The PDK used here is IHP SG13G2 with a modified .lib file: the timing, capacitance and power values were changed, while the .lef, .gds and wire RC files are unchanged. All results below are for the modified .lib, and differ from what the original PDK gives.

[src/rtl/sha256_arbiter.sv]
// sha256_arbiter
// Round-robin scheduler sharing one sha256 core between N_REQ message sources.
// A requester owns the core from its first accepted word until its digest has
// been delivered. Only the owner's digest is routed back.
//
// Handshake rule used on every stream here: a beat transfers on a rising clk_i
// edge where valid and ready are both high. A source holds data/last stable
// while valid is high and ready is low. Ready may depend combinationally on
// state and on the downstream ready, never on the same port's valid.
//
// Ports:
//   clk_i, rst_i          clock, synchronous active-high reset
//   req_data_i/last/valid per-requester message words in, req_ready_o back
//   rsp_data_o            digest, broadcast to all requesters
//   rsp_valid_o           one-hot digest valid to the owner, rsp_ready_i back
//   core_data_o/last/valid/ready_i   word stream to the core
//   core_data_i/valid_i/ready_o      digest stream from the core
//   grant_o               index of the current (or most recent) owner
//   busy_o                high while an owner holds the core
//   state_o               FSM state for debug (0 IDLE, 1 FEED, 2 WAIT)
module sha256_arbiter #(
  parameter int N_REQ   = 4,
  parameter int I_WIDTH = 32,
  parameter int O_WIDTH = 256
) (
  input  logic                               clk_i,
  input  logic                               rst_i,
  input  logic [N_REQ-1:0][I_WIDTH-1:0]      req_data_i,
  input  logic [N_REQ-1:0]                   req_last_i,
  input  logic [N_REQ-1:0]                   req_valid_i,
  output logic [N_REQ-1:0]                   req_ready_o,
  output logic [O_WIDTH-1:0]                 rsp_data_o,
  output logic [N_REQ-1:0]                   rsp_valid_o,
  input  logic [N_REQ-1:0]                   rsp_ready_i,
  output logic [I_WIDTH-1:0]                 core_data_o,
  output logic                               core_last_o,
  output logic                               core_valid_o,
  input  logic                               core_ready_i,
  input  logic [O_WIDTH-1:0]                 core_data_i,
  input  logic                               core_valid_i,
  output logic                               core_ready_o,
  output logic [$clog2(N_REQ)-1:0]           grant_o,
  output logic                               busy_o,
  output logic [1:0]                         state_o
);

  localparam int GW = $clog2(N_REQ);

  typedef enum logic [1:0] {
    IDLE = 2'd0,
    FEED = 2'd1,
    WAIT = 2'd2
  } state_t;

  state_t        state;
  logic [GW-1:0] rr_ptr;
  logic [GW-1:0] pick_idx;
  logic          pick_vld;
  logic [GW:0]   scan_idx;
  logic [GW-1:0] rr_next;
  logic          feed_last_xfer;
  logic          rsp_xfer;

  assign state_o = state;

  // Circular search starting at rr_ptr. The extra index bit lets the sum
  // exceed N_REQ-1 before wrapping, which also covers non-power-of-2 N_REQ.
  always_comb begin
    pick_idx = rr_ptr;
    pick_vld = 1'b0;
    scan_idx = '0;
    for (int i = 0; i < N_REQ; i++) begin
      scan_idx = {1'b0, rr_ptr} + (GW+1)'(i);
      if (scan_idx >= (GW+1)'(N_REQ)) begin
        scan_idx = scan_idx - (GW+1)'(N_REQ);
      end
      if (!pick_vld && req_valid_i[scan_idx[GW-1:0]]) begin
        pick_vld = 1'b1;
        pick_idx = scan_idx[GW-1:0];
      end
    end
  end

  // The requester just served drops to lowest priority next time round.
  assign rr_next = (grant_o == GW'(N_REQ-1)) ? '0 : grant_o + GW'(1);

  // Pass-through muxing. Data/last follow grant_o in every state; only the
  // valid/ready qualifiers are gated by state.
  always_comb begin
    core_data_o  = req_data_i[grant_o];
    core_last_o  = req_last_i[grant_o];
    core_valid_o = 1'b0;
    req_ready_o  = '0;
    rsp_data_o   = core_data_i;
    rsp_valid_o  = '0;
    core_ready_o = 1'b0;
    if (state == FEED) begin
      core_valid_o         = req_valid_i[grant_o];
      req_ready_o[grant_o] = core_ready_i;
    end
    if (state == WAIT) begin
      rsp_valid_o[grant_o] = core_valid_i;
      core_ready_o         = rsp_ready_i[grant_o];
    end
  end

  assign feed_last_xfer = core_valid_o && core_ready_i && core_last_o;
  assign rsp_xfer       = core_valid_i && core_ready_o;

  always_ff @(posedge clk_i) begin
    if (rst_i) begin
      state   <= IDLE;
      grant_o <= '0;
      busy_o  <= 1'b0;
      rr_ptr  <= '0;
    end else begin
      case (state)
        IDLE: begin
          if (pick_vld) begin
            grant_o <= pick_idx;
            busy_o  <= 1'b1;
            state   <= FEED;
          end
        end
        FEED: begin
          if (feed_last_xfer) begin
            state <= WAIT;
          end
        end
        WAIT: begin
          // Grant is only released once the digest has left the core, so a
          // stalled owner blocks everyone else.
          if (rsp_xfer) begin
            rr_ptr <= rr_next;
            busy_o <= 1'b0;
            state  <= IDLE;
          end
        end
        default: begin
          busy_o <= 1'b0;
          state  <= IDLE;
        end
      endcase
    end
  end

endmodule

[config.mk]
export PLATFORM = ihp-sg13g2
export DESIGN_NAME = sha256_arbiter
export DESIGN_NICKNAME = d
export VERILOG_FILES = /design/src/rtl/sha256_arbiter.sv
export SDC_FILE = /design/constraint.sdc
export NUM_CORES = 1
export LEC_CHECK = 0
export BUFFER_PORTS_ARGS = -buffer_cell sg13g2_buf_4
export CAP_MARGIN = 20
export CORE_AREA = 20 20 223 226
export CTS_BUF_LIST = sg13g2_buf_8 sg13g2_buf_16
export CTS_CLUSTER_DIAMETER = 30
export DETAILED_ROUTE_END_ITERATION = 7
export DIE_AREA = 0 0 243 246
export LIB_FILES = /design/modified/sg13g2_stdcell_typ_1p20V_25C.lib
export MAX_ROUTING_LAYER = Metal4
export SLEW_MARGIN = 30
export SYNTH_ARGS = -nofsm -noshare
export SYNTH_HDL_FRONTEND = slang
export SYNTH_SLANG_ARGS = --single-unit
[constraint.sdc]
create_clock -name clk_i -period 0.8 [get_ports clk_i]
set_input_delay 0.16 -clock clk_i [delete_from_list [all_inputs] [get_ports clk_i]]
set_output_delay 0.16 -clock clk_i [all_outputs]
set_load 0.03 [all_outputs]
[ihp-sg13g2_excerpts/config.mk]
# Excerpt of ihp-sg13g2/config.mk
# A value set with ?= is a default, which the design's own settings replace.
export DONT_USE_CELLS += \
sg13g2_lgcp_1 \
sg13g2_sighold \
sg13g2_slgcp_1 \
sg13g2_dfrbp_2
export CORE_MARGIN ?= 17.5
export PLACE_DENSITY ?= 0.65
export MIN_ROUTING_LAYER    ?= Metal2
export MAX_ROUTING_LAYER    ?= Metal5
[ihp-sg13g2_excerpts/tech.lef]
# Excerpt of ihp-sg13g2/lef/sg13g2_tech.lef
LAYER Metal2
  TYPE ROUTING ;
  DIRECTION VERTICAL ;
  PITCH 0.48 ;
  WIDTH 0.20 ;
END Metal2
LAYER Metal3
  TYPE ROUTING ;
  DIRECTION HORIZONTAL ;
  PITCH 0.42 ;
  WIDTH 0.20 ;
END Metal3
LAYER Metal4
  TYPE ROUTING ;
  DIRECTION VERTICAL ;
  PITCH 0.48 ;
  WIDTH 0.20 ;
END Metal4
LAYER Metal5
  TYPE ROUTING ;
  DIRECTION HORIZONTAL ;
  PITCH 0.42 ;
  WIDTH 0.20 ;
END Metal5
# Excerpt of ihp-sg13g2/lef/sg13g2_stdcell.lef
SITE CoreSite
  CLASS CORE ;
  SIZE 0.48 BY 3.78 ;
END CoreSite
[ihp-sg13g2_excerpts/setRC.tcl]
# Excerpt of ihp-sg13g2/setRC.tcl
# kohm/um and pF/um, for estimates until the routed wires are extracted.
set_layer_rc -layer Metal2 -resistance 2.53519E-03 -capacitance 1.69121E-04
set_layer_rc -layer Metal3 -resistance 1.54329E-03 -capacitance 1.82832E-04
set_layer_rc -layer Metal4 -resistance 6.31424E-04 -capacitance 1.66454E-04
set_layer_rc -layer Metal5 -resistance 6.84051E-04 -capacitance 8.57431E-05
set_wire_rc -signal -resistance 2.07259E-03 -capacitance 1.73072E-04
set_wire_rc -clock -resistance 2.48603E-03 -capacitance 1.44812E-04
[ihp-sg13g2_excerpts/modified/cells.lib]
/* modified .lib: these are not the original PDK's values */
/* Excerpt of the modified library that the flow read. Cells: for some kinds of gate, the type with
   the most total area after synthesis of the first run. Some cells of the worst setup path after
   synthesis of the first run are included. Delay tables are given for some arcs of that path, cut
   to the rows and columns near its slews and loads. Further tables are examples, with their first
   few index points only. Everything else is left out. */
/* /design/modified/sg13g2_stdcell_typ_1p20V_25C.lib (modified) */
library (sg13g2_stdcell_typ_1p20V_25C) {
  delay_model : table_lookup;
  capacitive_load_unit (1,pf);
  leakage_power_unit : "1pW";
  time_unit : "1ns";
  voltage_unit : "1V";
  input_threshold_pct_fall : 50;
  input_threshold_pct_rise : 50;
  nom_voltage : 1.2;
  output_threshold_pct_fall : 50;
  output_threshold_pct_rise : 50;
  slew_lower_threshold_pct_fall : 20;
  slew_lower_threshold_pct_rise : 20;
  slew_upper_threshold_pct_fall : 80;
  slew_upper_threshold_pct_rise : 80;
  power_lut_template (POWER_7x7ds1) {
    variable_1 : input_transition_time;
    variable_2 : total_output_net_capacitance;
  }
  lu_table_template (TIMING_DELAY_7x7ds1) {
    variable_1 : input_net_transition;
    variable_2 : total_output_net_capacitance;
  }
  power_lut_template (passive_POWER_7x1ds1) {
    variable_1 : input_transition_time;
  }
  cell (sg13g2_a21o_1) {
    area : 12.7008;
    cell_leakage_power : 85.4798;
    pin (X) {
      direction : "output";
      function : "((A1*A2)+B1)";
      timing () {
        related_pin : "A1";
        timing_sense : positive_unate;
        timing_type : combinational;
        cell_rise (TIMING_DELAY_7x7ds1) {
          index_1 ("0.0186, 0.0966, 0.174");
          index_2 ("0.001, 0.0234");
          values ( \
            "0.0549227, 0.102993", \
            "0.0793172, 0.127472", \
            "0.0966056, 0.145524" \
          );
        }
      }
    }
    pin (A1) {
      direction : "input";
      capacitance : 0.0032611;
    }
    pin (A2) {
      direction : "input";
      capacitance : 0.00336881;
    }
    pin (B1) {
      direction : "input";
      capacitance : 0.00315796;
    }
  }
  cell (sg13g2_and2_1) {
    area : 9.072;
    cell_leakage_power : 85.3182;
    pin (X) {
      direction : "output";
      function : "(A*B)";
      timing () {
        related_pin : "A";
        timing_sense : positive_unate;
        timing_type : combinational;
        cell_rise (TIMING_DELAY_7x7ds1) {
          index_1 ("0.0186, 0.0966");
          index_2 ("0.001, 0.0234, 0.039");
          values ( \
            "0.0576788, 0.117521, 0.155543", \
            "0.0856839, 0.146373, 0.184329" \
          );
        }
      }
    }
    pin (A) {
      direction : "input";
      capacitance : 0.00348331;
    }
    pin (B) {
      direction : "input";
      capacitance : 0.00347448;
    }
  }
  cell (sg13g2_buf_1) {
    area : 7.2576;
    cell_leakage_power : 94.8726;
    pin (X) {
      direction : "output";
      function : "A";
      internal_power () {
        related_pin : "A";
        rise_power (POWER_7x7ds1) {
          index_1 ("0.0186, 0.0966");
          index_2 ("0.001, 0.0234");
          values ( \
            "0.00405724, 0.00434834", \
            "0.00386457, 0.00410317" \
          );
        }
      }
    }
    pin (A) {
      direction : "input";
      capacitance : 0.00262553;
    }
  }
  cell (sg13g2_buf_16) {
    area : 45.36;
    pin (X) {
      direction : "output";
      function : "A";
      timing () {
        related_pin : "A";
        timing_sense : positive_unate;
        timing_type : combinational;
        cell_fall (TIMING_DELAY_7x7ds1) {
          index_1 ("0.0186, 0.0966, 0.174");
          index_2 ("0.001, 0.3744");
          values ( \
            "0.0517608, 0.106239", \
            "0.0821287, 0.137668", \
            "0.102292, 0.159506" \
          );
        }
      }
    }
    pin (A) {
      direction : "input";
      capacitance : 0.0197779;
    }
  }
  cell (sg13g2_buf_4) {
    area : 14.5152;
    pin (X) {
      direction : "output";
      function : "A";
      timing () {
        related_pin : "A";
        timing_sense : positive_unate;
        timing_type : combinational;
        cell_fall (TIMING_DELAY_7x7ds1) {
          index_1 ("0.0186, 0.0966, 0.174");
          index_2 ("0.001, 0.0936");
          values ( \
            "0.0512046, 0.10385", \
            "0.081873, 0.135345", \
            "0.10211, 0.157293" \
          );
        }
      }
    }
    pin (A) {
      direction : "input";
      capacitance : 0.00429449;
    }
  }
  cell (sg13g2_buf_8) {
    area : 23.5872;
    pin (X) {
      direction : "output";
      function : "A";
      timing () {
        related_pin : "A";
        timing_sense : positive_unate;
        timing_type : combinational;
        cell_fall (TIMING_DELAY_7x7ds1) {
          index_1 ("0.0186, 0.0966, 0.174");
          index_2 ("0.001, 0.1872, 0.312");
          values ( \
            "0.0516935, 0.105439, 0.134728", \
            "0.0821624, 0.1369, 0.166238", \
            "0.102448, 0.15896, 0.188311" \
          );
        }
      }
    }
    pin (A) {
      direction : "input";
      capacitance : 0.0099363;
    }
  }
  cell (sg13g2_dfrbpq_1) {
    area : 48.9888;
    cell_leakage_power : 566.673;
    pin (Q) {
      direction : "output";
      function : "IQ";
      timing () {
        related_pin : "CLK";
        timing_sense : non_unate;
        timing_type : rising_edge;
        cell_fall (TIMING_DELAY_7x7ds1) {
          index_1 ("0.0186, 0.0966, 0.174");
          index_2 ("0.0234, 0.039, 0.0648, 0.108");
          values ( \
            "0.161021, 0.187673, 0.231661, 0.305269", \
            "0.190077, 0.216834, 0.2608, 0.334291", \
            "0.209522, 0.236251, 0.280202, 0.353691" \
          );
        }
      }
    }
    pin (CLK) {
      direction : "input";
      capacitance : 0.00310204;
      internal_power () {
        rise_power (passive_POWER_7x1ds1) {
          index_1 ("0.0186, 0.0966");
          values ( \
            "0.0129248, 0.0124728" \
          );
        }
      }
    }
    pin (D) {
      direction : "input";
      capacitance : 0.00158997;
    }
    pin (RESET_B) {
      direction : "input";
      capacitance : 0.00569706;
    }
    ff (IQ,IQN) {
      clear : "RESET_B'";
      clocked_on : "CLK";
      next_state : "D";
    }
  }
  cell (sg13g2_inv_1) {
    area : 5.4432;
    cell_leakage_power : 41.5821;
    pin (Y) {
      direction : "output";
      function : "!(A)";
      timing () {
        related_pin : "A";
        timing_sense : negative_unate;
        timing_type : combinational;
        cell_rise (TIMING_DELAY_7x7ds1) {
          index_1 ("0.0186, 0.0966, 0.174");
          index_2 ("0.001, 0.0234, 0.039");
          values ( \
            "0.0162461, 0.0670686, 0.101228", \
            "0.0314684, 0.100629, 0.13615", \
            "0.0390728, 0.127214, 0.166877" \
          );
        }
      }
    }
    pin (A) {
      direction : "input";
      capacitance : 0.0030395;
    }
  }
  cell (sg13g2_mux4_1) {
    area : 38.1024;
    cell_leakage_power : 255.736;
    pin (X) {
      direction : "output";
      function : "(A0*(!S0*!S1))+(A1*(S0*!S1))+(A2*(!S0*S1))+(A3*(S0*S1))";
      timing () {
        related_pin : "A0";
        timing_sense : positive_unate;
        timing_type : combinational;
        cell_rise (TIMING_DELAY_7x7ds1) {
          index_1 ("0.0186, 0.0966");
          index_2 ("0.001, 0.0234");
          values ( \
            "0.0769961, 0.121618", \
            "0.0954498, 0.140147" \
          );
        }
      }
      internal_power () {
        related_pin : "S1";
        rise_power (POWER_7x7ds1) {
          index_1 ("0.0186, 0.0966");
          index_2 ("0.001, 0.0234, 0.039");
          values ( \
            "0.00527989, 0.00549233, 0.00552477", \
            "0.00548821, 0.00574551, 0.00576241" \
          );
        }
      }
    }
    pin (A0) {
      direction : "input";
      capacitance : 0.00392318;
    }
    pin (A1) {
      direction : "input";
      capacitance : 0.00389123;
    }
    pin (A2) {
      direction : "input";
      capacitance : 0.00392128;
    }
    pin (A3) {
      direction : "input";
      capacitance : 0.00400836;
    }
    pin (S0) {
      direction : "input";
      capacitance : 0.0116308;
    }
    pin (S1) {
      direction : "input";
      capacitance : 0.00707545;
    }
  }
  cell (sg13g2_nand2_1) {
    area : 7.2576;
    cell_leakage_power : 51.1847;
    pin (Y) {
      direction : "output";
      function : "!(A*B)";
      timing () {
        related_pin : "A";
        timing_sense : negative_unate;
        timing_type : combinational;
        cell_rise (TIMING_DELAY_7x7ds1) {
          index_1 ("0.0186, 0.0966, 0.174");
          index_2 ("0.001, 0.0234, 0.039");
          values ( \
            "0.0129493, 0.0495104, 0.0741547", \
            "0.0249122, 0.0738224, 0.0993459", \
            "0.0308822, 0.0930856, 0.121657" \
          );
        }
      }
    }
    pin (A) {
      direction : "input";
      capacitance : 0.00303023;
    }
    pin (B) {
      direction : "input";
      capacitance : 0.00312703;
    }
  }
  cell (sg13g2_nor2_1) {
    area : 7.2576;
    cell_leakage_power : 60.5342;
    pin (Y) {
      direction : "output";
      function : "!(A+B)";
    }
    pin (A) {
      direction : "input";
      capacitance : 0.00395288;
    }
    pin (B) {
      direction : "input";
      capacitance : 0.00379478;
    }
  }
  cell (sg13g2_nor3_1) {
    area : 9.072;
    pin (Y) {
      direction : "output";
      function : "!(A+B+C)";
      timing () {
        related_pin : "A";
        timing_sense : negative_unate;
        timing_type : combinational;
        cell_rise (TIMING_DELAY_7x7ds1) {
          index_1 ("0.0186, 0.0966, 0.174");
          index_2 ("0.0234, 0.039, 0.0648");
          values ( \
            "0.151581, 0.226678, 0.350641", \
            "0.166641, 0.241974, 0.366371", \
            "0.178576, 0.254026, 0.378466" \
          );
        }
      }
    }
    pin (A) {
      direction : "input";
      capacitance : 0.00391427;
    }
    pin (B) {
      direction : "input";
      capacitance : 0.00392894;
    }
    pin (C) {
      direction : "input";
      capacitance : 0.00376839;
    }
  }
  cell (sg13g2_or2_1) {
    area : 9.072;
    cell_leakage_power : 118.342;
    pin (X) {
      direction : "output";
      function : "(A+B)";
      timing () {
        related_pin : "A";
        timing_sense : positive_unate;
        timing_type : combinational;
        cell_rise (TIMING_DELAY_7x7ds1) {
          index_1 ("0.0186, 0.0966");
          index_2 ("0.001, 0.0234, 0.039");
          values ( \
            "0.032129, 0.0697344, 0.0944912", \
            "0.0533123, 0.091216, 0.116003" \
          );
        }
      }
    }
    pin (A) {
      direction : "input";
      capacitance : 0.00316;
    }
    pin (B) {
      direction : "input";
      capacitance : 0.00294031;
    }
  }
  cell (sg13g2_tiehi) {
    area : 7.2576;
    cell_leakage_power : 42.9689;
    pin (L_HI) {
      direction : "output";
      function : "1";
    }
  }
}
(results with the modified .lib)
# Use of the excerpt's cells after synthesis of the first run
# synth_cell_usage
lib_cell	count	area_um2
buf_1	257	1865.2
mux4_1	35	1333.6
dfrbpq_1	7	342.9
buf_16	4	181.4
buf_8	4	94.3
a21o_1	6	76.2
nor2_1	10	72.6
nor3_1	6	54.4
nand2_1	7	50.8
buf_4	2	29.0
inv_1	5	27.2
and2_1	2	18.1
or2_1	1	9.1
tiehi	1	7.3
types not in the excerpt (11)	23	237.6
total	370	4399.9

# Slew, load and delay along the worst setup path after synthesis of the first run
# No wires, ideal clock.
# synth_path_start
path_type	register to output
launch_clk_at_ns	0.0000
# synth_arcs
lib_cell	arc	edges	input_slew_ns	fanout	load_cap_pF	cell_delay_ns	t_out_ns
dfrbpq_1	CLK -> Q	rise -> fall	0.0000	2	0.0494	0.1985	0.1985
buf_16	A -> X	fall -> fall	0.1203	5	0.0410	0.0943	0.2928
buf_8	A -> X	fall -> fall	0.0224	10	0.0559	0.0690	0.3619
buf_4	A -> X	fall -> fall	0.0298	10	0.0639	0.0915	0.4533
nor3_1	A -> Y	fall -> rise	0.0511	1	0.0300	0.1897	0.6430
# synth_capture
arrival_time_ns	0.6430
required_time_ns	0.6400
slack_ns	-0.0030

(results with the modified .lib)
==> results of run 1 <==
==> metrics by stage <==
stage	instance area (sq um)	setup slack (ps)	setup TNS [ps]
2_1_floorplan	4440	-2.99	-5.97
3_3_place_gp	5380	47.3	0
3_5_place_dp	5380	32.9	0
4_1_cts	5620	-28.1	-362
5_1_grt	5760	-45.0	-854
==> kinds of logic after synthesis <==
kind of cell / Yosys count / share of synthesized area, %
AND/OR/NAND/NOR: 38 / 7.51
other: 1 / 0.165
buffers and inverters: 272 / 49.9
flip-flops: 7 / 7.79
multiplexers: 35 / 30.3
AO/OA/AOI/OAI: 17 / 4.29
==> Yosys cell counts <==
cell type and count:
nor2_1 10, mux4_1 35, a22oi_1 1, a221oi_1 1, nor4_1 1, a21oi_2 1, nand2b_1 2, nor3_1 6
buf_1 257, dfrbpq_1 7, a21oi_1 8, buf_8 4, nand3b_1 2, a21o_1 6, nand2b_2 1, nand4_1 1
buf_16 4, nand3_1 1, and2_1 2, inv_1 5, nor2b_1 4, tiehi 1, or2_1 1, nand2_1 7
buf_4 2
==> repair_timing <==
item | in CTS | in global routing
setup buffers | 6 | 1
endpoints found under the setup margin | 41 | 39
pin swaps | 0 | 1
resized for setup | 16 | 14
==> metal layers <==
metal,track usage [%]
Metal5,-
Metal4,0.679
Metal3,7.77
Metal2,7.97
==> results.json, run 1 <==
{
  "syn-cell-area_sq_um": 4400,
  "rows": 53,
  "synth_cell_types": 25,
  "grt_overflow": 0,
  "yosys.area.top_type": "buf_1",
  "cts-htree-levels": 1,
  "outcome": "stopped before the end",
  "gp_congestion": 0.770,
  "clock_sinks": 7,
  "worstEndpointType": "primary output",
  "netlist_top_cells_area": "buf_1 (42%), mux4_1 (30%), dfrbpq_1 (7.8%)",
  "synth_seq_cells": 7,
  "error": "[ERROR DRT-0255] Maze Route cannot find path of net core_data_i[188] in worker of routeBox ( 201600 0 ) ( 243000 50400 ).",
  "dp_cells": 319,
  "ys_seq_area_share_pct": 7.79,
  "yosys_warnings": 1,
  "hpwl_um": 17900,
  "root_buffer": "buf_8",
  "worst_endpoint": "core_data_o[27]",
  "antenna_found_initial": 0,
  "die_h_um": 246,
  "grt_pass1_vias": 2518,
  "start_util_pct": 10.8,
  "syn-instance-count": 370,
  "synth_area_per_cell_sq_um": 11.9,
  "grt.total_usage_pct": 5.65,
  "portBuffers": 191,
  "fp.dieW_um": 243,
  "cts_buffer_depth": 2,
  "grt_max_degree": 9,
  "synth_top_area_share_pct": 42.4,
  "numCtsBuffers": 3,
  "lastStage": "5_2_route",
  "ctsHoldBuffers": 0,
  "io_pins": 704,
  "grt_pass1_wl_um": 24900
}
==> run 2, diff against run 1 <==
--- a/config.mk
+++ b/config.mk
@@ -7,13 +7,11 @@
 export LEC_CHECK = 0
 export BUFFER_PORTS_ARGS = -buffer_cell sg13g2_buf_4
 export CAP_MARGIN = 20
-export CORE_AREA = 20 20 223 226
-export CTS_BUF_LIST = sg13g2_buf_8 sg13g2_buf_16
-export CTS_CLUSTER_DIAMETER = 30
+export CORE_AREA = 20 20 222 225
 export DETAILED_ROUTE_END_ITERATION = 7
-export DIE_AREA = 0 0 243 246
+export DIE_AREA = 0 0 242 245
 export LIB_FILES = /design/modified/sg13g2_stdcell_typ_1p20V_25C.lib
-export MAX_ROUTING_LAYER = Metal4
+export PLACE_DENSITY_LB_ADDON = 0.15
 export SLEW_MARGIN = 30
 export SYNTH_ARGS = -nofsm -noshare
 export SYNTH_HDL_FRONTEND = slang
==> constraint.sdc (replaced) <==
create_clock -name clk_i -period 1 [get_ports clk_i]
set_input_delay 0.2 -clock clk_i [delete_from_list [all_inputs] [get_ports clk_i]]
set_output_delay 0.2 -clock clk_i [all_outputs]
set_load 0.03 [all_outputs]
(results with the modified .lib)
==> run 2 against run 1 <==
Effect of this change:
- the run now ends clean
- synthesized cell count unchanged
- global-route usage decreased by 1.0 points
- synthesized area stayed put
==> results.json, run 2 <==
{
  "vias_per_cell": 6.26,
  "synthSimpleGateAreaFrac_pct": 7.51,
  "grt_overflow": 0,
  "hp-class": "primary input to register",
  "slew_headroom_pct": 90.9,
  "cts_buffer_depth": 2,
  "io_pins": 704,
  "path_max_fanout": 6,
  "ant_nets": 0,
  "synth_seq_cells": 7,
  "arrival_ps": 710,
  "clk_pin_slew_ps": 20,
  "slew_viol_final": 0,
  "critPathTopFamily": "buffers and inverters",
  "max_freq_mhz": 1100,
  "drc_errors": 0,
  "antenna_found_initial": 0,
  "post_drt_wl_per_cell_um": 68.5,
  "ff2ff_path_depth": 5,
  "placed_cell_area_sq_um": 5250,
  "layout_common_cells": "buf_4 (193), mux4_1 (35), nor2_1 (10)",
  "synth_most_common_cell": "buf_1",
  "yosys.area.top_type": "buf_1",
  "finalCritPeriodShare_pct": 90.7,
  "syn-cell-area_sq_um": 4400,
  "design_area_sq_um": 5330,
  "final_common_cell": "buf_4",
  "synth_comb_area_leader": "buffers and inverters",
  "cts_tree": "done",
  "syn-instance-count": 370,
  "synth_cell_types": 25,
  "metal2Wirelength_um": 10000,
  "tap_cells": 0,
  "core_sq_um": 40400,
  "cp-start-kind": "register",
  "drtIter0Drc": 73,
  "setup_viol": 0,
  "p_leak_nw": 1660,
  "powerDensity_nw_per_um2": 310,
  "ys_seq_area_share_pct": 7.79,
  "synth_top_area_share_pct": 42.4,
  "synth_commonest_cells": "buf_1 (257), mux4_1 (35), nor2_1 (10)",
  "outcome": "finished clean",
  "syn2layout_area_growth_pct": 21.0,
  "maxCapViolCount": 0,
  "slowest_delay_ps": 150,
  "drt-total-wl_um": 22000,
  "crit_buf_inv": 3,
  "ir_worst_vdd_v": 0.00159,
  "hpwl_um": 20800,
  "die_area_sq_um": 59300,
  "gp_congestion": 0.640,
  "synthMuxAreaShare_pct": 30.3,
  "yosys_warnings": 1,
  "reg2reg_setup_slack_ps": 310,
  "ctsHoldBuffers": 0,
  "rsz0062_at_grt": "false",
  "portBuffers": 191,
  "clock_sinks": 7,
  "num_antenna_cells": 0,
  "final_hold_viol_count": 0,
  "drive_gt1_share_pct": 64.0,
  "fin_skew_ps": 0.414,
  "criticalPathCategory": "register to output port",
  "critPathCaptureType": "output port",
  "synth_compound_area_share_pct": 4.29,
  "root_buffer": "buf_8",
  "crit_path_top_delay_cell": "dfrbpq_1",
  "drv_fanout": 0,
  "post_cts.repair.setup_buffers": 0,
  "cts_resized": 0,
  "cts-htree-levels": 1,
  "critPathRequiredTime_ps": 800,
  "synth-xor-area-share_pct": 0,
  "start_util_pct": 10.9,
  "timing.rr.end": "rr_ptr[1]$_SDFFE_PP0P_",
  "crit_chain": "buf_8 > buf_2 > mux4_1 > buf_4",
  "final_net_count": 723,
  "grt_max_degree": 9,
  "die_h_um": 245,
  "tightest_slew_ps": 229,
  "critPathCapture": "core_data_o[6]",
  "numCtsBuffers": 3,
  "dr_wl_metal4_um": 805,
  "finalCriticalPeriod_ps": 907,
  "netlist_top_cells_area": "buf_1 (42%), mux4_1 (30%), dfrbpq_1 (7.8%)",
  "synth_area_per_cell_sq_um": 11.9,
  "grt.total_usage_pct": 4.63,
  "rows": 53,
  "grt_pass1_wl_um": 28200,
  "vias": 2017,
  "fp.dieW_um": 242,
  "insertion_delay_ps": 100,
  "drt_pass1_iterations": 3,
  "tns_ps": 0,
  "metal3_length_um": 11200,
  "ys.flop_type": "dfrbpq_1",
  "worstSetupStartpoint": "grant_o[1]$_SDFFE_PP0P_",
  "grt_pass1_vias": 2488,
  "crit_cells": 4,
  "r2r_start": "grant_o[1]$_SDFFE_PP0P_"
}
[run 2: cell counts after synthesis]
No cell type changed its count.
[run 2: worst min path at each step]
stage,start,to,cells after the start
after floorplan,rr_ptr[1]$_SDFFE_PP0P_,rr_ptr[1]$_SDFFE_PP0P_,2
after global placement,busy_o$_SDFFE_PP0P_,busy_o$_SDFFE_PP0P_,2
after detailed placement,busy_o$_SDFFE_PP0P_,busy_o$_SDFFE_PP0P_,2
after CTS,rst_i,state_o[0]$_SDFFE_PP0P_,2
after global routing,rst_i,state_o[0]$_SDFFE_PP0P_,2
final,rst_i,state_o[0]$_SDFFE_PP0P_,2
[run 2: routing by layer]
metal / share of wire, % / up-vias / GRT usage, %
Metal1: - / 917 / -
Metal2: 46 / 1006 / 9.54
Metal3: 51 / 94 / 8.26
Metal4: 3.7 / 0 / 0.918
Metal5: 0 / - / 0
[run 2: cell families after synthesis]
group | count (synthesis)
AO/OA/AOI/OAI | 17
buffers and inverters | 272
flip-flops | 7
multiplexers | 35
other | 1
AND/OR/NAND/NOR | 38
[run 2: metrics by stage]
stage / hold slack [ps] / worst slack [ps] / util, % / instances / power [mW]
finish: 205 / 93.1 / 13.2 / 322 / 1.65
global route: 201 / 27.1 / 13.2 / 322 / 1.74
CTS: 199 / 65.1 / 13.2 / 322 / 1.68
detailed placement: 228 / 185 / 13.0 / 318 / 1.41
global placement: 224 / 192 / 13.0 / 318 / 1.41
floorplan: 238 / 157 / - / 376 / 1.61
[run 2: where the power goes]
group	internal (mW)	switching (mW)
clock	0.159	0.0952
combinational	0.462	0.455
sequential	0.465	0.0105
[run 2: area by class of cell]
class	count	area, sq um
fillers	2992	35100
repair buffers	209	2980
multi-input cells	90	1850
flip-flops and latches	7	343
clock buffers	3	70.8
tie cells	7	50.8
inverters	5	27.2
clock inverters	1	5.44
No activity file was read; power rests on OpenSTA's default activity.
==> run 3, diff against run 2 <==
--- a/config.mk
+++ b/config.mk
@@ -7,9 +7,9 @@
 export LEC_CHECK = 0
 export BUFFER_PORTS_ARGS = -buffer_cell sg13g2_buf_4
 export CAP_MARGIN = 20
-export CORE_AREA = 20 20 222 225
+export CORE_AREA = 20 20 220 223
 export DETAILED_ROUTE_END_ITERATION = 7
-export DIE_AREA = 0 0 242 245
+export DIE_AREA = 0 0 240 243
 export LIB_FILES = /design/modified/sg13g2_stdcell_typ_1p20V_25C.lib
 export PLACE_DENSITY_LB_ADDON = 0.15
 export SLEW_MARGIN = 30
==> constraint.sdc (replaced) <==
create_clock -name clk_i -period 1.1 [get_ports clk_i]
set_input_delay 0.22 -clock clk_i [delete_from_list [all_inputs] [get_ports clk_i]]
set_output_delay 0.22 -clock clk_i [all_outputs]
set_load 0.03 [all_outputs]
(results with the modified .lib)
==> run 3 against run 2 <==
Effect of this change:
- register-to-register slack improved by 60 ps
- critical path depth decreased by 1
- worst hold slack better by 29 ps
- worst setup slack better by 31 ps
- clock power down 6%
- first-iteration DRC count down 27%
- wire length is 4.1% lower
- clock-buffer cell count stayed put
- power decreased by 8.1%
- die area is 1.6% lower
- sequential power decreased by 8.8%
- critical endpoint is now core_data_o[16]
- largest power group unchanged
==> results.json, run 3 (synthesis results as in run 2) <==
{
  "dp_cells": 317,
  "min-delay-start": "rst_i",
  "grt_pass1_vias": 2543,
  "die_area_sq_um": 58300,
  "core_sq_um": 39200,
  "critPathCaptureType": "output port",
  "timing.rr.end": "rr_ptr[1]$_SDFFE_PP0P_",
  "critPathRequiredTime_ps": 880,
  "criticalPathCategory": "register to output port",
  "cts_tree": "done",
  "ctsHoldBuffers": 0,
  "antenna_found_initial": 0,
  "grt.total_usage_pct": 4.41,
  "cts_buffer_depth": 2,
  "final-seq-area_sq_um": 343,
  "fp.dieW_um": 240,
  "portBuffers": 191,
  "reg2reg_setup_slack_ps": 370,
  "vias_per_cell": 6.51,
  "drt-total-wl_um": 21100,
  "final_hold_viol_count": 0,
  "drtIter0Drc": 53,
  "r2r_start": "grant_o[0]$_SDFFE_PP0P_",
  "power.total_mw": 1.52,
  "post_drt_wl_per_cell_um": 65.9,
  "utilization_pct": 13.6,
  "tap_cells": 0,
  "setup_viol": 0,
  "io_pins": 704,
  "post_cts.repair.setup_buffers": 0,
  "rows": 52,
  "drv_fanout": 0,
  "p_leak_nw": 1600,
  "drc_errors": 0,
  "arrival_ps": 760,
  "layout_common_cells": "buf_4 (192), mux4_1 (35), nor2_1 (10)",
  "finalCritPeriodShare_pct": 88.8,
  "ff2ff_path_depth": 5,
  "slew_viol_final": 0,
  "fin_cells": 321,
  "cts-htree-levels": 1,
  "fin_skew_ps": 0.313,
  "grt_max_degree": 9,
  "cp-start-kind": "register",
  "root_buffer": "buf_8",
  "whs_endpoint": "rr_ptr[1]$_SDFFE_PP0P_",
  "powerDensity_nw_per_um2": 284,
  "ir_worst_vdd_v": 0.00152,
  "drt_pass1_iterations": 4,
  "finalCriticalPeriod_ps": 976,
  "hpwl_um": 19700,
  "clock_sinks": 7,
  "max_freq_mhz": 1020,
  "numCtsBuffers": 3,
  "whs_path_depth": 2,
  "syn2layout_area_growth_pct": 21.1,
  "slew_headroom_pct": 91.8,
  "rsz0062_at_grt": "false",
  "start_util_pct": 11.2,
  "num_antenna_cells": 0,
  "path_max_fanout": 8,
  "outcome": "finished clean",
  "tightest_slew_ps": 205,
  "drive_gt1_share_pct": 64.5,
  "vias": 2091,
  "insertion_delay_ps": 100,
  "hp-class": "primary input to register",
  "grt_overflow": 0,
  "tns_ps": 0,
  "whs_ps": 234,
  "cts_resized": 0,
  "ant_nets": 0,
  "clk_pin_slew_ps": 20,
  "grt_pass1_wl_um": 26700,
  "final_net_count": 722,
  "maxCapViolCount": 0,
  "final_common_cell": "buf_4",
  "die_h_um": 243,
  "nFillCells": 2935,
  "gp_congestion": 0.553,
  "multi_input_area_sq_um": 1850
}
-- run 3: changes by cell type in the layout (fill, tap and decap cells not counted) --
| cell | previous run | this run |
|---|---|---|
| buf_4 | 193 | 192 |
| buf_1 | 8 | 6 |
| buf_2 | 5 | 6 |
| buf_8 | 6 | 7 |
-- run 3: worst max-delay path by stage --
| stage | from | end | slack (ps) | depth (start not counted) |
|---|---|---|---|---|
| after floorplan | grant_o[0]$_SDFFE_PP0P_ | req_ready_o[0] | 240 | 4 |
| after global placement | grant_o[0]$_SDFFE_PP0P_ | core_data_o[29] | 220 | 4 |
| after detailed placement | grant_o[0]$_SDFFE_PP0P_ | core_data_o[18] | 210 | 4 |
| after CTS | grant_o[0]$_SDFFE_PP0P_ | core_data_o[18] | 90 | 4 |
| after global routing | grant_o[0]$_SDFFE_PP0P_ | core_data_o[26] | 50 | 4 |
| final | grant_o[1]$_SDFFE_PP0P_ | core_data_o[16] | 120 | 3 |
-- run 3: critical path, cell delays in order, from the launching register on --
cell and delay, ps:
dfrbpq_1 190, buf_2 220, mux4_1 170, buf_4 80
-- run 3: report_power, final --
part           switching (mW)  internal (mW)  total [mW]
logic                   0.421          0.421       0.842
clock network          0.0935          0.145       0.240
registers              0.0110          0.423       0.434
total                   0.526          0.988        1.52
-- run 3: final cells by class --
class / count / area share, %
Clock inverter: 1 / 0.102
Inverter: 5 / 0.511
Clock buffer: 3 / 1.33
Tie cell: 7 / 0.953
Timing Repair Buffer: 208 / 55.9
Sequential cell: 7 / 6.44
Multi-Input combinational cell: 90 / 34.8
-- run 3: metrics by stage --
| stage | area, sq um | worst slack (ps) |
|---|---|---|
| floorplan | 4440 | 237 |
| global placement | 5250 | 219 |
| detailed placement | 5250 | 215 |
| CTS | 5330 | 92.7 |
| global route | 5330 | 50.8 |
| finish | 5330 | 124 |
-- run 3: per-layer routing --
metal	part of all wire [%]	wire length [um]	track usage (%)	vias to the layer above
Metal5	0.033	7	0	-
Metal4	3.9	818	0.837	2
Metal3	42	8860	6.87	114
Metal2	54	11500	10.4	1058
Metal1	-	-	-	917
==> run 4, diff against run 3 <==
--- a/config.mk
+++ b/config.mk
@@ -12,6 +12,7 @@
 export DIE_AREA = 0 0 240 243
 export LIB_FILES = /design/modified/sg13g2_stdcell_typ_1p20V_25C.lib
 export PLACE_DENSITY_LB_ADDON = 0.15
+export SETUP_SLACK_MARGIN = 0.5
 export SLEW_MARGIN = 30
 export SYNTH_ARGS = -nofsm -noshare
 export SYNTH_HDL_FRONTEND = slang
(results with the modified .lib)
==> run 4 against run 3 <==
Effect of this change:
- sequential share of layout area is 0.58 points lower
- first-iteration DRC count is 11% lower
- combinational power is 12% higher
- power is 6.5% higher
- cell area is 13% higher
- wire length is 6.2% lower
- register-to-register slack hardly changed
- worst hold slack worse by 1.1 ps
- worst setup slack better by 100 ps
- die area stayed put
- critical endpoint is now core_valid_o
- largest cell class unchanged
==> results.json, run 4 (synthesis results as in run 2) <==
{
  "outcome": "finished clean",
  "ir_worst_vdd_v": 0.00542,
  "utilization_pct": 15.3,
  "p_leak_nw": 1590,
  "syn2layout_area_growth_pct": 36.5,
  "final_net_count": 747,
  "grt_max_degree": 9,
  "rsz0062_at_grt": "true",
  "cp-start-kind": "register",
  "die_area_sq_um": 58300,
  "drt-total-wl_um": 19800,
  "grt.total_usage_pct": 4.14,
  "insertion_delay_ps": 100,
  "critPathTopFamily": "flip-flops",
  "core_sq_um": 39200,
  "drv_fanout": 0,
  "nFillCells": 2896,
  "metal2Wirelength_um": 9890,
  "grt_pass1_wl_um": 25500,
  "antenna_found_initial": 0,
  "hp-class": "register to register",
  "crit_top_cell": "buf_8",
  "die_h_um": 243,
  "critPathRequiredTime_ps": 880,
  "powerDensity_nw_per_um2": 269,
  "max_freq_mhz": 1150,
  "slew_headroom_pct": 93.5,
  "drc_errors": 0,
  "post_drt_wl_per_cell_um": 57.3,
  "tap_cells": 0,
  "arrival_ps": 650,
  "num_antenna_cells": 0,
  "drt_pass1_iterations": 4,
  "final_hold_viol_count": 0,
  "path_max_fanout": 7,
  "r2r_start": "grant_o[1]$_SDFFE_PP0P_",
  "reg2reg_setup_slack_ps": 370,
  "worstSetupStartpoint": "grant_o[0]$_SDFFE_PP0P_",
  "gp_congestion": 0.606,
  "start_util_pct": 11.2,
  "tightest_slew_ps": 163,
  "metal3_length_um": 9470,
  "portBuffers": 191,
  "worst_slack_ps": 227,
  "crit_buf_inv": 2,
  "ant_nets": 0,
  "clk_pin_slew_ps": 20,
  "ctsHoldBuffers": 0,
  "clock_sinks": 7,
  "finalCriticalPeriod_ps": 873,
  "tns_ps": 0,
  "final_common_cell": "buf_4",
  "root_buffer": "buf_8",
  "crit_chain": "buf_8 > mux4_1 > and2_2 > buf_8",
  "criticalPathCategory": "register to output port",
  "fin_skew_ps": 0.972,
  "finalCritPeriodShare_pct": 79.4,
  "rows": 52,
  "vias_per_cell": 6.20,
  "slowest_delay_ps": 180,
  "setup_viol": 0,
  "maxCapViolCount": 0,
  "critPathCaptureType": "output port",
  "hpwl_um": 18200,
  "vias": 2144,
  "dr_wl_metal4_um": 477,
  "slew_viol_final": 0,
  "numCtsBuffers": 3,
  "drive_gt1_share_pct": 71.1,
  "fp.dieW_um": 240,
  "cts_buffer_depth": 2,
  "cts_tree": "done",
  "dp_worst_setup_slack_ps": 225,
  "crit_path_top_delay_cell": "dfrbpq_2",
  "drtIter0Drc": 47,
  "cts-htree-levels": 1,
  "grt_overflow": 0,
  "grt_pass1_vias": 2610,
  "io_pins": 704,
  "layout_common_cells": "buf_4 (183), mux4_1 (35), buf_8 (24)",
  "min-delay-start": "busy_o$_SDFFE_PP0P_"
}
[run 4: timing repair]
| item | in CTS | in global routing |
|---|---|---|
| setup buffers | 14 | 10 |
| setup endpoints to repair | 52 | 52 |
| resized for setup | 41 | 10 |
| pin swaps | 4 | 6 |
[run 4: layout make-up]
type                       count  area [sq um]  share of cell area [%]
tie                            7          50.8                   0.846
multi-input combinational     90          1930                    32.2
sequential                     7           352                    5.86
inverter                       5          27.2                   0.453
clock buffer                   3          70.8                    1.18
timing repair buffer         233          3570                    59.4
clock inverter                 1          5.44                  0.0906
[run 4: power breakdown]
part | internal [mW] | total (mW) | switching, mW
clock | 0.145 | 0.231 | 0.0847
combinational | 0.491 | 0.945 | 0.453
sequential | 0.427 | 0.438 | 0.0119
[run 4: routing by layer]
metal / up-vias / part of all wire (%) / track usage [%]
Metal1: 964 / - / -
Metal4: 0 / 2.4 / 0.611
Metal2: 1088 / 50 / 8.74
Metal5: - / 0 / 0
Metal3: 92 / 48 / 7.42
[run 4: final timing paths]
| kind | endpoint | cells after the start |
|---|---|---|
| worst min-delay path | busy_o$_SDFFE_PP0P_ | 2 |
| worst max register to register | rr_ptr[1]$_SDFFE_PP0P_ | 8 |
| worst min register to register | busy_o$_SDFFE_PP0P_ | 2 |
| worst max-delay path | core_valid_o | 4 |
[run 4: worst min-delay path: cells and delay by family, from the launching register on]
| family | cells | cell delay [ps] |
|---|---|---|
| flops | 1 | 140 |
| simple gates | 1 | 30 |
| compound gates | 1 | 30 |
[run 4: metrics by stage]
step / hold WS (ps) / instances / instance area (sq um) / total power, mW
detailed placement: 229 / 318 / 5340 / 1.32
CTS: 235 / 336 / 5860 / 1.62
floorplan: 243 / 376 / 4610 / 1.49
global placement: 225 / 318 / 5340 / 1.32
global route: 242 / 346 / 6010 / 1.70
finish: 233 / 346 / 6010 / 1.61
